--- config.mk ---
export PLATFORM = ihp-sg13g2
export DESIGN_NAME = pb_debouncer
export DESIGN_NICKNAME = d
export VERILOG_FILES = /design/src/rtl/pb_debouncer.sv
export SDC_FILE = /design/constraint.sdc
export NUM_CORES = 1
export LEC_CHECK = 0
export ABC_AREA = 0
export BUFFER_PORTS_ARGS = -buffer_cell sg13g2_buf_4
export CAP_MARGIN = 0
export CORE_MARGIN = 20
export CORE_UTILIZATION = 35
export CTS_BUF_LIST = sg13g2_buf_4
export DETAILED_ROUTE_END_ITERATION = 7
export PLACE_DENSITY = 0.5
export SYNTH_ARGS = -nofsm -noshare
export SYNTH_HDL_FRONTEND = slang
export SYNTH_SLANG_ARGS = --single-unit
--- constraint.sdc ---
create_clock -name clk -period 1.6 [get_ports clk]
set_input_delay 0.24 -clock clk [delete_from_list [all_inputs] [get_ports clk]]
set_output_delay 0.24 -clock clk [all_outputs]
set_load 0.01 [all_outputs]
--- src/rtl/pb_debouncer.sv ---
// pb_debouncer: two-flop synchronizer plus four-state debounce FSM with press/release strobes
module pb_debouncer #(
  parameter int DB_CYCLES = 1000000,
  parameter int CNT_W     = 20
) (
  input  logic clk,
  input  logic rst,
  input  logic pbIn,
  output logic pbOut,
  output logic pressEv,
  output logic releaseEv
);
  typedef enum logic [1:0] {LOW, DEB_H, HIGH, DEB_L} state_t;
  localparam logic [CNT_W-1:0] LAST = CNT_W'(DB_CYCLES - 1);
  logic s1, s2;
  state_t state;
  logic [CNT_W-1:0] cnt;
  // bring the asynchronous pin into the clk domain; only s2 is used downstream
  always_ff @(posedge clk or negedge rst) begin
    if (!rst) begin
      s1 <= 1'b0;
      s2 <= 1'b0;
    end else begin
      s1 <= pbIn;
      s2 <= s1;
    end
  end
  // accept a level only after DB_CYCLES consecutive stable samples; any disagreement restarts the window
  always_ff @(posedge clk or negedge rst) begin
    if (!rst) begin
      state     <= LOW;
      cnt       <= '0;
      pbOut     <= 1'b0;
      pressEv   <= 1'b0;
      releaseEv <= 1'b0;
    end else begin
      pressEv   <= 1'b0;
      releaseEv <= 1'b0;
      case (state)
        LOW: if (s2) begin
          state <= DEB_H;
          cnt   <= '0;
        end
        DEB_H: if (!s2) begin
          state <= LOW;
          cnt   <= '0;
        end else if (cnt == LAST) begin
          state   <= HIGH;
          cnt     <= '0;
          pbOut   <= 1'b1;
          pressEv <= 1'b1;
        end else cnt <= cnt + CNT_W'(1);
        HIGH: if (!s2) begin
          state <= DEB_L;
          cnt   <= '0;
        end
        DEB_L: if (s2) begin
          state <= HIGH;
          cnt   <= '0;
        end else if (cnt == LAST) begin
          state     <= LOW;
          cnt       <= '0;
          pbOut     <= 1'b0;
          releaseEv <= 1'b1;
        end else cnt <= cnt + CNT_W'(1);
        default: begin
          state <= LOW;
          cnt   <= '0;
          pbOut <= 1'b0;
        end
      endcase
    end
  end
endmodule

After elaboration in Yosys (flattened, before gate mapping)
Cells that the tools add are included.
{ "classes": {"shifts": 0, "order_cmp": 0, "n_bitwise": 0, "muxes": 23, "addsub": 1, "div": 0, "n_eq_ne": 12, "multipliers": 0, "reduce_logical": 5} }
{ "ops": {"columns": ["op", "n"], "rows": [
  ["20-bit two-way mux", 5],
  ["20-bit case mux with 4 select lines", 1],
  ["20-bit by 1-bit adder with 20-bit output (second input constant)", 1],
  ["20-bit == test (second input constant)", 1],
  ["2-bit two-way mux", 6],
  ["2-bit inequality test (second input constant)", 6],
  ["1-bit two-way mux", 9],
  ["2-bit case mux with 4 select lines", 1],
  ["3-bit inequality test (second input constant)", 2],
  ["5-bit AND reduction", 1],
  ["2-bit == test (second input constant)", 2],
  ["4-bit AND reduction", 1],
  ["2-bit by 1-bit == test with 1-bit output (second input constant)", 1],
  ["2-bit zero test", 1],
  ["1-bit case mux with 2 select lines", 1],
  ["2-bit AND reduction", 1],
  ["2-bit nonzero test", 1]
]} }
{ "word_totals": {"ff_bits": 27, "mem_bits_ro": 0, "wordCells": 48, "memories": 0, "out_inout_bits": 3, "ramBits": 0, "input_bits": 3, "latchBits": 0} }

Longest topological paths before layout
Gate-level depths: netlist of run 1.
{ "logic_depth": {"ltp_word": 4, "mapped_depth": 6} }

Least setup slack after synthesis of run 1
No wires, ideal clock.
{ "synth_path": {"kind": "reg-to-reg", "from": "reg cnt[0]", "to": "reg state[1]", "setup_ps": 122, "slack_ps": 437, "stages_incl_launch_ff": 6, "required_ps": 1478, "arrival_ps": 1041, "cell_sequence": "dfrbpq_1 nand3_1 nor2_2 nand4_1 a21oi_1 mux2_1"} }
{ "synth_between": {"elab_chain_cells": 3, "word_cells_on_any_way": 4, "classes_between": "eq/ne (3); reduce/logical (1)"} }
{ "synth_rtl": {"columns": ["element", "line_no", "rtl"], "rows": [
  ["start: declaration", "17", "logic [CNT_W-1:0] cnt;"],
  ["start signal: assignment", "52", "end else cnt <= cnt + CNT_W'(1);"],
  ["start signal: assignment", "65", "end else cnt <= cnt + CNT_W'(1);"],
  ["20-bit == test (*)", "47, 60", null],
  ["3-bit inequality test (no source line)", null, null],
  ["4-bit AND reduction (no source line) (*)", null, null],
  ["end signal: assignment", "45", "state <= LOW;"],
  ["end signal: assignment", "48", "state <= HIGH;"],
  ["end signal: assignment", "61", "state <= LOW;"],
  ["end: declaration", "16", "state_t state;"]
]} }
Every way passes the cells marked *; elsewhere a longest branch is shown, timed or not.
A chain may end at the register's enable or synchronous reset.

Final worst setup path of run 1
{ "layout_path": {"from": "reg cnt[0]", "to": "reg cnt[19]"} }
{ "layout_between": {"elab_chain_cells": 4, "word_cells_on_any_way": 6, "classes_between": "add/sub (1); eq/ne (1); mux (4)"} }
{ "layout_rtl": {"columns": ["element", "line_no", "rtl"], "rows": [
  ["20-bit by 1-bit adder with 20-bit output / 20-bit == test (equally long branches)", null, null],
  ["20-bit two-way mux (*)", "47, 60", null],
  ["20-bit two-way mux, on equally long branches", "57, 44", null],
  ["20-bit case mux with 4 select lines (*)", "39", "case (state)"]
]} }
Marks and branches as above.

==> impl_metrics.prom, run 1 <==
# TYPE chip_impl_metric gauge
chip_impl_info{name="run_status",value="finished clean"} 1
chip_impl_metric{name="io_buffer_count",unit=""} 5
chip_impl_metric{name="antenna-diode-count",unit=""} 0
chip_impl_info{name="worst_path_max_delay_cell",value="nand4_1"} 1
chip_impl_info{name="yosys-top-cells-count",value="27 x dfrbpq_1, 13 x nor2_1, 12 x nand2_1, 12 x nand3_1, 12 x nand4_1"} 1
chip_impl_metric{name="final.setup_skew",unit="ns"} 0.00263
chip_impl_metric{name="worst-path-max-fanout",unit=""} 8
chip_impl_metric{name="cts.repair.resized",unit=""} 0
chip_impl_metric{name="vias",unit=""} 1058
chip_impl_metric{name="route.antenna.remaining_nets",unit=""} 0
chip_impl_metric{name="timing.max_slew.rel_slack",unit="%"} 87.7
chip_impl_metric{name="timing_hold_violations_final",unit=""} 0
chip_impl_metric{name="top_level_ports",unit=""} 6
chip_impl_metric{name="htree_levels",unit=""} 2
chip_impl_metric{name="maxClockFrequency",unit="MHz"} 747
chip_impl_metric{name="period_needed",unit="ns"} 1.34
chip_impl_info{name="grt_setup_unrepaired",value="false"} 1
chip_impl_info{name="cts.root.buffer_cell",value="buf_4"} 1
chip_impl_metric{name="antenna_found_initial",unit=""} 0
chip_impl_metric{name="grt_max_degree",unit=""} 9
chip_impl_metric{name="syn_inst",unit=""} 144
chip_impl_metric{name="final_nets",unit=""} 166
chip_impl_metric{name="synth.top_cell.area_share",unit="%"} 53.6
chip_impl_metric{name="layout.filler_cells",unit=""} 417
chip_impl_info{name="synth_most_common_cell",value="dfrbpq_1"} 1
chip_impl_info{name="prevailing_post_synth_register_cell",value="dfrbpq_1"} 1
chip_impl_metric{name="cellLeakagePower",unit="nW"} 255
chip_impl_metric{name="netlist_area",unit="um2"} 2470
chip_impl_metric{name="yosysSeqAreaShare",unit="%"} 53.6
chip_impl_metric{name="timing.final.max_slew_violations",unit=""} 0
chip_impl_metric{name="fraction_of_synthesized_area_in_multiplexers",unit="%"} 0.735
chip_impl_metric{name="cts_max_path_buffers",unit=""} 2
chip_impl_info{name="worst-setup-path-type",value="flop to flop"} 1
chip_impl_metric{name="post-place-ws",unit="ns"} 0.265
chip_impl_metric{name="final.hold.worst_slack",unit="ns"} 0.129
chip_impl_metric{name="post_synth_xor_area_fraction",unit="%"} 6.47
chip_impl_metric{name="grt-ovfl-total",unit=""} 0
chip_impl_metric{name="vias_in_the_first_global_route",unit=""} 1059
chip_impl_metric{name="die_width",unit="um"} 124
chip_impl_metric{name="final.period_utilization",unit="%"} 83.6
chip_impl_metric{name="report.power.total",unit="mW"} 1.56
chip_impl_metric{name="worst_voltage_drop_across_the_vdd_grid",unit="V"} 0.00386
chip_impl_info{name="cts_tree",value="built"} 1
chip_impl_info{name="combinational_family_with_the_most_area_after_synthesis",value="simple AND/OR/NAND/NOR gates"} 1
chip_impl_metric{name="arrival",unit="ns"} 1.41
chip_impl_metric{name="cellPowerDensity",unit="nW/um2"} 585
chip_impl_metric{name="timing.max_cap.violations",unit=""} 0
chip_impl_metric{name="cts_hold_repair.buffers",unit=""} 0
chip_impl_metric{name="fin_ws",unit="ns"} 0.262
chip_impl_metric{name="tritoncts_num_sinks",unit=""} 27
chip_impl_metric{name="worst-slew-pin-transition",unit="ns"} 0.309
chip_impl_metric{name="regToRegSetupSlack",unit="ns"} 0.26
chip_impl_metric{name="final_layout_size_suffix_gt1_share",unit="%"} 9.26
chip_impl_metric{name="final.setup.tns",unit="ns"} 0
chip_impl_info{name="cp_cell_sequence",value="nand3_1 -> nor2_2 -> nand4_1 -> buf_1 -> nand4_1 -> nand3_1"} 1
chip_impl_metric{name="route.final.wire_length",unit="mm"} 3.89
chip_impl_metric{name="synth-compound-area-share",unit="%"} 7.79
chip_impl_metric{name="placeableCoreArea",unit="um2"} 6630
chip_impl_metric{name="global_route_wire_length_before_repair",unit="mm"} 6.47
chip_impl_metric{name="routed_wire_length_per_instance",unit="um"} 24.0
chip_impl_metric{name="viasPerCell",unit=""} 6.53
chip_impl_metric{name="rows",unit=""} 21
chip_impl_info{name="min-delay-path-class",value="primary input to flop"} 1
chip_impl_metric{name="postSynthRegisterBits",unit=""} 27
chip_impl_metric{name="dp_hpwl",unit="mm"} 3.04
chip_impl_metric{name="die_area",unit="um2"} 15400
chip_impl_info{name="synth_area_leader_cell",value="dfrbpq_1"} 1
chip_impl_metric{name="postLayoutCellArea",unit="um2"} 2660
chip_impl_metric{name="dr.first_iter.drc_count",unit=""} 60
chip_impl_metric{name="place_area",unit="um2"} 2580
chip_impl_metric{name="global_placement_routability_congestion",unit=""} 0.471
chip_impl_metric{name="synthDistinctLibCells",unit=""} 26
chip_impl_metric{name="clock_latency",unit="ns"} 0.20
chip_impl_metric{name="tap-cell-count",unit=""} 0
chip_impl_metric{name="post-route-drc-count",unit=""} 0
chip_impl_metric{name="postCtsSetupRepairBufs",unit=""} 0
chip_impl_metric{name="timing.critical_path.slowest_cell_delay",unit="ns"} 0.28
chip_impl_metric{name="crit_required",unit="ns"} 1.67
chip_impl_metric{name="drv_fanout",unit=""} 0
chip_impl_metric{name="dp.cells",unit=""} 156
chip_impl_info{name="worstSetupStartpointType",value="flop"} 1
chip_impl_metric{name="setup-violations-final",unit=""} 0
chip_impl_metric{name="yosysWarningCount",unit=""} 1
chip_impl_metric{name="area.growth.synth_to_final",unit="%"} 7.87
chip_impl_metric{name="initial_core_util",unit="%"} 37.2
chip_impl_metric{name="layout.core_utilization",unit="%"} 40.1
chip_impl_metric{name="drt_pass1_iterations",unit=""} 4
chip_impl_metric{name="instances_no_fill",unit=""} 162
chip_impl_metric{name="tritoncts.num_buffers",unit=""} 5
chip_impl_info{name="synth_top_cells_by_area",value="dfrbpq_1 54%, nand4_1 5.3%, nand3_1 4.4%"} 1
chip_impl_metric{name="grt_util_all_layers",unit="%"} 3.68
chip_impl_metric{name="syn-mean-instance-area",unit="um2"} 17.1
chip_impl_metric{name="synth_simple_gate_area_share",unit="%"} 28.4
chip_impl_metric{name="clkSlewWorstSetupHoldPaths",unit="ns"} 0.05
chip_impl_metric{name="floorplan.die.height",unit="um"} 124
chip_impl_metric{name="mappedNetlistNets",unit=""} 147
chip_impl_info{name="worst_setup_path_end_kind",value="flop"} 1
worst paths after layout:
kind                                    start                   to  cells past startpoint
max reg2reg                cnt[0]$_DFFE_PN0P_  cnt[19]$_DFFE_PN0P_                      6
min in group asynchronous                 rst   cnt[8]$_DFFE_PN0P_                      1
max                        cnt[0]$_DFFE_PN0P_  cnt[19]$_DFFE_PN0P_                      6
max in group asynchronous                 rst  cnt[15]$_DFFE_PN0P_                      2
min reg2reg                      s1$_DFF_PN0_         s2$_DFF_PN0_                      0
min                                      pbIn         s1$_DFF_PN0_                      1
layout make-up:
| class | instances | area [um2] | area share, % |
|---|---|---|---|
| Sequential cell | 27 | 1320 | 49.7 |
| Inverter | 8 | 45.4 | 1.70 |
| Clock buffer | 5 | 72.6 | 2.73 |
| Timing Repair Buffer | 15 | 145 | 5.45 |
| Multi-Input combinational cell | 106 | 1070 | 40.2 |
| Clock inverter | 1 | 5.44 | 0.204 |
critical path: cells and delay by family, from the launching register on:
kind | cells | cell delay (ns)
flip-flops | 1 | 0.24
buffers and inverters | 1 | 0.21
AND/OR/NAND/NOR | 5 | 0.76
layer usage:
metal | global-route usage, % | vias to the layer above | wire [um]
Metal5 | 0 | - | 0
Metal4 | 0 | 0 | 16
Metal3 | 5.76 | 8 | 1710
Metal2 | 9.44 | 478 | 2160
Metal1 | - | 572 | -
sequential cells by signal (all words and copies together) (netlist names):
signal	cells
cnt	20
pbOut	1
pressEv	1
releaseEv	1
s1	1
s2	1
state	2
cells by family (layout without fill, tap and decap cells):
logic type             count (synthesis)  after routing
XOR/XNOR                              11             11
buffers and inverters                 11             29
multiplexers                           1              1
flip-flops                            27             27
AND/OR/NAND/NOR                       74             74
AO/OA/AOI/OAI                         20             20
power by group:
part           internal (mW)  switching [mW]  total (mW)
registers              0.979          0.0374        1.02
clock network          0.117           0.135       0.253
logic                 0.0821           0.205       0.287
placed cells by master, fill, tap and decap left out:
master    instances
dfrbpq_1         27
nor2_1           13
nand3_1          12
nand2_1          12
nand4_1          12
o21ai_1          11
buf_4            10
buf_1            10
inv_1             8
nor4_1            7
xor2_1            7
and2_1            5
a21oi_1           5
and3_1            4
xnor2_1           4
or2_2             2
nor3_1            2
a21o_1            2
a22oi_1           2
inv_2             1
nor2_2            1
nand2b_1          1
nor4_2            1
nand3b_1          1
or3_1             1
mux2_1            1
(Power assumes the default switching activity.)
==> run 2, diff against run 1 <==
Clock period 1.6 ns to 1.3 ns, I/O delays scaled along.
==> run 2 against run 1 <==
Non-clock buffer count is 11 higher; critical path depth up 1; total power rose by 26%; routed wire length is 6.2% higher; highest routed layer unchanged; first-iteration DRC count is 10% higher; critical endpoint is now cnt[11]$_DFFE_PN0P_; final cell count grew 6.8%; die area unchanged; global-route usage rose by 0.21 points; register-to-register slack got worse by 0.18 ns; largest cell class unchanged.
==> impl_metrics.prom, run 2 (synthesized netlist as in run 1, its figures left out) <==
# TYPE chip_impl_metric gauge
chip_impl_metric{name="wl_metal2",unit="mm"} 2.27
chip_impl_metric{name="dp_hpwl",unit="mm"} 3.14
chip_impl_metric{name="route.final.wire_length",unit="mm"} 4.13
chip_impl_metric{name="final.setup_skew",unit="ns"} 0.00372
chip_impl_info{name="worst_setup_path_end_kind",value="flop"} 1
chip_impl_metric{name="antenna-diode-count",unit=""} 0
chip_impl_metric{name="number_of_flip_flops_under_the_largest_register_name",unit=""} 20
chip_impl_metric{name="die_width",unit="um"} 124
chip_impl_info{name="critPathLaunch",value="cnt[1]$_DFFE_PN0P_"} 1
chip_impl_info{name="min-delay-start",value="pbIn"} 1
chip_impl_metric{name="rows",unit=""} 21
chip_impl_metric{name="grt_util_all_layers",unit="%"} 3.89
chip_impl_info{name="dr.max_layer_used",value="Metal4"} 1
chip_impl_metric{name="cellLeakagePower",unit="nW"} 252
chip_impl_metric{name="timing_hold_violations_final",unit=""} 0
chip_impl_info{name="cts.root.buffer_cell",value="buf_4"} 1
chip_impl_info{name="worstSetupStartpointType",value="flop"} 1
chip_impl_metric{name="routed_wire_length_per_instance",unit="um"} 23.9
chip_impl_metric{name="floorplan.die.height",unit="um"} 124
chip_impl_metric{name="final_layout_size_suffix_gt1_share",unit="%"} 11.6
chip_impl_metric{name="antenna_found_initial",unit=""} 0
chip_impl_metric{name="timing.max_slew.rel_slack",unit="%"} 88.9
chip_impl_metric{name="clkSlewWorstSetupHoldPaths",unit="ns"} 0.05
chip_impl_info{name="run_status",value="finished clean"} 1
chip_impl_metric{name="report.power.total",unit="mW"} 1.96
chip_impl_metric{name="global_placement_routability_congestion",unit=""} 0.471
chip_impl_metric{name="route.antenna.remaining_nets",unit=""} 0
chip_impl_metric{name="top_level_ports",unit=""} 6
chip_impl_info{name="final_common_cell",value="dfrbpq_1"} 1
chip_impl_metric{name="metal3WireLength",unit="mm"} 1.80
chip_impl_metric{name="maxClockFrequency",unit="MHz"} 821
chip_impl_metric{name="post-route-drc-count",unit=""} 0
chip_impl_metric{name="worst-slew-pin-transition",unit="ns"} 0.279
chip_impl_metric{name="metal4WireLength",unit="um"} 54
chip_impl_metric{name="fin_ws",unit="ns"} 0.0816
chip_impl_info{name="cts_tree",value="built"} 1
chip_impl_info{name="min-delay-path-class",value="primary input to flop"} 1
chip_impl_metric{name="io_buffer_count",unit=""} 5
chip_impl_metric{name="grt_max_degree",unit=""} 9
chip_impl_metric{name="cts_max_path_buffers",unit=""} 2
chip_impl_metric{name="placeableCoreArea",unit="um2"} 6630
chip_impl_metric{name="viasPerCell",unit=""} 6.54
chip_impl_metric{name="die_area",unit="um2"} 15400
chip_impl_metric{name="post-place-ws",unit="ns"} 0.0555
chip_impl_metric{name="tritoncts.num_buffers",unit=""} 5
chip_impl_metric{name="period_needed",unit="ns"} 1.22
chip_impl_info{name="highest_count_cells_in_the_layout_ignoring_fill_and_taps",value="27 x dfrbpq_1, 16 x buf_1, 13 x nor2_1, 13 x buf_4"} 1
chip_impl_metric{name="final.period_utilization",unit="%"} 93.7
chip_impl_metric{name="worst-path-max-fanout",unit=""} 5
chip_impl_metric{name="vias",unit=""} 1132
chip_impl_metric{name="worst_voltage_drop_across_the_vdd_grid",unit="V"} 0.00574
chip_impl_metric{name="grt-ovfl-total",unit=""} 0
chip_impl_info{name="worst-setup-path-type",value="flop to flop"} 1
chip_impl_metric{name="crit_required",unit="ns"} 1.38
chip_impl_metric{name="final_nets",unit=""} 177
chip_impl_metric{name="drv_fanout",unit=""} 0
chip_impl_info{name="top_regs",value="cnt: 20 flops, state: 2 flops"} 1
chip_impl_metric{name="setup-violations-final",unit=""} 0
chip_impl_metric{name="layout.core_utilization",unit="%"} 42.0
chip_impl_metric{name="dr.first_iter.drc_count",unit=""} 66
chip_impl_metric{name="layout.filler_cells",unit=""} 408
chip_impl_metric{name="global_route_wire_length_before_repair",unit="mm"} 6.88
chip_impl_metric{name="timing.final.max_slew_violations",unit=""} 0
chip_impl_metric{name="postCtsSetupRepairBufs",unit=""} 0
chip_impl_metric{name="tap-cell-count",unit=""} 0
chip_impl_metric{name="arrival",unit="ns"} 1.30
chip_impl_info{name="crit-reg2reg-launch",value="cnt[1]$_DFFE_PN0P_"} 1
chip_impl_metric{name="cellPowerDensity",unit="nW/um2"} 705
chip_impl_metric{name="clock_latency",unit="ns"} 0.19
chip_impl_metric{name="initial_core_util",unit="%"} 37.2
chip_impl_metric{name="area.growth.synth_to_final",unit="%"} 12.7
chip_impl_metric{name="cts.repair.resized",unit=""} 0
chip_impl_metric{name="htree_levels",unit=""} 2
chip_impl_metric{name="timing.max_cap.violations",unit=""} 0
chip_impl_info{name="reg_with_most_ffs",value="cnt"} 1
chip_impl_metric{name="cts_hold_repair.buffers",unit=""} 0
chip_impl_metric{name="tritoncts_num_sinks",unit=""} 27
chip_impl_metric{name="drt_pass1_iterations",unit=""} 4
chip_impl_metric{name="vias_in_the_first_global_route",unit=""} 1140
run 2: cell count changes in the layout (fill, tap and decap cells not counted), sizes merged:
cell and delta:
buf +11
run 2: final cells by class:
class	instances	area, um2	share of cell area (%)
Clock buffer	5	72.6	2.61
Clock inverter	1	5.44	0.196
Multi-Input combinational cell	106	1070	38.5
Inverter	8	45.4	1.63
Sequential cell	27	1320	47.6
Timing Repair Buffer	26	265	9.52
run 2: worst max-delay path: stages, from the launching register on:
cell	delay, ns
dfrbpq_1	0.23
nand3_1	0.10
buf_4	0.10
buf_1	0.07
or2_2	0.14
nor3_1	0.21
a21o_1	0.16
and2_1	0.08
run 2: final timing paths:
path                                            end  slack (ns)  cells after the start
worst max-delay path            cnt[11]$_DFFE_PN0P_        0.08                      7
max in group asynchronous       cnt[13]$_DFFE_PN0P_        0.79                      2
worst min-delay path                   s1$_DFF_PN0_        0.09                      1
worst max register to register  cnt[11]$_DFFE_PN0P_        0.08                      7
worst min register to register         s2$_DFF_PN0_        0.20                      0
min in group asynchronous        cnt[0]$_DFFE_PN0P_        0.20                      1
run 2: report_power, final:
group          switching (mW)  internal [mW]
Combinational           0.275          0.130
Sequential             0.0386           1.20
Clock                   0.169          0.145
Total                   0.483           1.48
run 2: metrics by stage:
stage / instance area [um2] / hold slack, ns / TNS (ns) / std cells
after floorplan: 2470 / 0.184 / 0 / 144
after global placement: 2670 / 0.186 / 0 / 164
after detailed placement: 2670 / 0.184 / 0 / 164
after CTS: 2750 / 0.0799 / 0 / 170
after global routing: 2780 / 0.0657 / -0.0208 / 173
final: 2780 / 0.0867 / 0 / 173
run 2: per-layer routing:
| layer | vias to the layer above | track usage, % |
|---|---|---|
| Metal3 | 18 | 6.17 |
| Metal5 | - | 0 |
| Metal4 | 0 | 0 |
| Metal1 | 596 | - |
| Metal2 | 518 | 9.86 |
==> run 3, diff against run 2 <==
Settings changed: SETUP_SLACK_MARGIN set to 0.5.
==> run 3 against run 2 <==
Core utilization grew 5.1 points; final area grew 12%; sequential share of layout area shrank 4.4 points; clock power grew 6.4%; die area is the same; global-route usage grew 0.59 points; highest routed layer unchanged.
==> impl_metrics.prom, run 3 (synthesized netlist as in run 1, its figures left out) <==
# TYPE chip_impl_metric gauge
chip_impl_metric{name="r2r_cells",unit=""} 8
chip_impl_metric{name="vias",unit=""} 1264
chip_impl_metric{name="worst_voltage_drop_across_the_vdd_grid",unit="V"} 0.00901
chip_impl_metric{name="placeableCoreArea",unit="um2"} 6630
chip_impl_metric{name="top_level_ports",unit=""} 6
chip_impl_metric{name="floorplan.die.height",unit="um"} 124
chip_impl_info{name="worstReg2RegEnd",value="cnt[19]$_DFFE_PN0P_"} 1
chip_impl_metric{name="path_buf_inv",unit=""} 3
chip_impl_info{name="worst_path_max_delay_cell",value="dfrbpq_2"} 1
chip_impl_info{name="final_common_cell",value="buf_1"} 1
chip_impl_metric{name="route.final.wire_length",unit="mm"} 4.85
chip_impl_info{name="run_status",value="finished clean"} 1
chip_impl_metric{name="final_nets",unit=""} 203
chip_impl_metric{name="tritoncts.num_buffers",unit=""} 5
chip_impl_metric{name="cellLeakagePower",unit="nW"} 232
chip_impl_metric{name="setup-violations-final",unit=""} 0
chip_impl_metric{name="grt-ovfl-total",unit=""} 0
chip_impl_info{name="top_regs",value="cnt: 20 flops, state: 2 flops"} 1
chip_impl_metric{name="timing.critical_path.slowest_cell_delay",unit="ns"} 0.20
chip_impl_metric{name="final.setup.tns",unit="ns"} 0
chip_impl_info{name="cts.root.buffer_cell",value="buf_4"} 1
chip_impl_metric{name="postLayoutCellArea",unit="um2"} 3120
chip_impl_metric{name="cts_max_path_buffers",unit=""} 2
chip_impl_metric{name="dr.first_iter.drc_count",unit=""} 72
chip_impl_metric{name="drt_pass1_iterations",unit=""} 4
chip_impl_metric{name="layout.core_utilization",unit="%"} 47.0
chip_impl_metric{name="post-route-drc-count",unit=""} 0
chip_impl_metric{name="clkSlewWorstSetupHoldPaths",unit="ns"} 0.05
chip_impl_info{name="holdPathEnd",value="s1$_DFF_PN0_"} 1
chip_impl_metric{name="post-place-ws",unit="ns"} 0.0314
chip_impl_info{name="worst-setup-path-type",value="flop to flop"} 1
chip_impl_metric{name="cellPowerDensity",unit="nW/um2"} 696
chip_impl_metric{name="final.hold.worst_slack",unit="ns"} 0.0808
chip_impl_metric{name="drv_fanout",unit=""} 0
chip_impl_metric{name="die_area",unit="um2"} 15400
chip_impl_info{name="grt_setup_unrepaired",value="true"} 1
chip_impl_metric{name="area.growth.synth_to_final",unit="%"} 26.4
chip_impl_metric{name="instances_no_fill",unit=""} 201
chip_impl_metric{name="clock_latency",unit="ns"} 0.20
chip_impl_metric{name="dp.cells",unit=""} 161
chip_impl_info{name="reg_with_most_ffs",value="cnt"} 1
chip_impl_metric{name="cts_hold_repair.buffers",unit=""} 0
chip_impl_metric{name="timing.max_slew.rel_slack",unit="%"} 90.3
chip_impl_metric{name="tritoncts_num_sinks",unit=""} 27
chip_impl_info{name="cp_cell_sequence",value="nand3_1 -> buf_2 -> nor4_2 -> buf_2 -> buf_1 -> nand4_1 -> nand4_1 -> nand3_1"} 1
chip_impl_metric{name="maxClockFrequency",unit="MHz"} 848
chip_impl_info{name="crit-reg2reg-launch",value="cnt[3]$_DFFE_PN0P_"} 1
chip_impl_info{name="min-delay-path-class",value="primary input to flop"} 1
chip_impl_metric{name="antenna_found_initial",unit=""} 0
chip_impl_metric{name="timing.max_cap.violations",unit=""} 0
chip_impl_metric{name="number_of_flip_flops_under_the_largest_register_name",unit=""} 20
chip_impl_metric{name="routed_wire_length_per_instance",unit="um"} 24.1
chip_impl_metric{name="grt_max_degree",unit=""} 9
chip_impl_metric{name="grt_util_all_layers",unit="%"} 4.49
chip_impl_info{name="min-delay-start",value="pbIn"} 1
chip_impl_info{name="highest_count_cells_in_the_layout_ignoring_fill_and_taps",value="30 x buf_1, 15 x dfrbpq_1, 13 x buf_2"} 1
chip_impl_metric{name="timing.final.max_slew_violations",unit=""} 0
chip_impl_info{name="cts_tree",value="built"} 1
chip_impl_metric{name="report.power.total",unit="mW"} 2.17
chip_impl_metric{name="global_route_wire_length_before_repair",unit="mm"} 7.80
chip_impl_metric{name="timing_hold_violations_final",unit=""} 0
chip_impl_metric{name="vias_in_the_first_global_route",unit=""} 1213
chip_impl_metric{name="rows",unit=""} 21
chip_impl_metric{name="final.setup_skew",unit="ns"} 0.00792
chip_impl_metric{name="fin_ws",unit="ns"} 0.121
chip_impl_info{name="worst_setup_path_end_kind",value="flop"} 1
chip_impl_metric{name="io_buffer_count",unit=""} 5
chip_impl_metric{name="worst-path-max-fanout",unit=""} 5
chip_impl_metric{name="route.antenna.remaining_nets",unit=""} 0
chip_impl_metric{name="worst-slew-pin-transition",unit="ns"} 0.244
chip_impl_info{name="critical-path-top-delay-family",value="simple AND/OR/NAND/NOR gates"} 1
chip_impl_metric{name="die_width",unit="um"} 124
chip_impl_metric{name="crit_required",unit="ns"} 1.38
chip_impl_metric{name="regToRegSetupSlack",unit="ns"} 0.12
chip_impl_metric{name="antenna-diode-count",unit=""} 0
chip_impl_metric{name="final_layout_size_suffix_gt1_share",unit="%"} 27.9
chip_impl_metric{name="initial_core_util",unit="%"} 37.2
chip_impl_metric{name="tap-cell-count",unit=""} 0
chip_impl_metric{name="period_needed",unit="ns"} 1.18
chip_impl_metric{name="dp_hpwl",unit="mm"} 3.21
chip_impl_metric{name="htree_levels",unit=""} 2
chip_impl_metric{name="global_placement_routability_congestion",unit=""} 0.462
chip_impl_metric{name="arrival",unit="ns"} 1.26
chip_impl_info{name="critPathLaunch",value="cnt[3]$_DFFE_PN0P_"} 1
chip_impl_metric{name="hold_depth",unit=""} 1
chip_impl_metric{name="place_area",unit="um2"} 2660
chip_impl_metric{name="final.period_utilization",unit="%"} 90.7
chip_impl_info{name="worstSetupStartpointType",value="flop"} 1
chip_impl_metric{name="viasPerCell",unit=""} 6.29
[run 3: cell count changes in the layout (fill, tap and decap cells not counted), moves of 3 or more]
cell      change
nor4_2        +4
dfrbpq_1     -12
dfrbpq_2     +12
nand2_1       -3
buf_2        +12
nor4_1        -4
buf_1        +14
nand2_2       +3
[run 3: worst max path at each step]
stage,endpoint,slack [ns],cells past startpoint
2_1_floorplan,state[1]$_DFFE_PN0P_,0.16,5
3_3_place_gp,cnt[19]$_DFFE_PN0P_,0.06,5
3_5_place_dp,cnt[18]$_DFFE_PN0P_,0.03,5
4_1_cts,cnt[18]$_DFFE_PN0P_,0.18,7
5_1_grt,cnt[19]$_DFFE_PN0P_,0.06,8
6_report,cnt[19]$_DFFE_PN0P_,0.12,8
[run 3: cell type report]
type,count,area [um2]
fillers,408,3510
flip-flops and latches,27,1340
multi-input cells,106,1150
repair buffers,52,494
clock buffers,5,72.6
inverters,8,45.4
clock inverters,3,16.3
[run 3: metal layers]
layer   wire (um)  up-vias  global-route usage (%)
Metal1          -      656                       -
Metal2       2780      570                    12.3
Metal3       1930       38                    6.40
Metal4        143        0                       0
Metal5          0        -                       0
[run 3: power by group]
group | switching, mW | total (mW) | internal, mW
Combinational | 0.357 | 0.593 | 0.236
Clock | 0.185 | 0.334 | 0.150
Sequential | 0.0295 | 1.24 | 1.21
Total | 0.572 | 2.17 | 1.60
[run 3: repair_timing]
action | CTS | global route
setup endpoints to repair | 25 | 25
pin swaps | 21 | 12
setup buffers | 26 | 6
resized for setup | 27 | 5
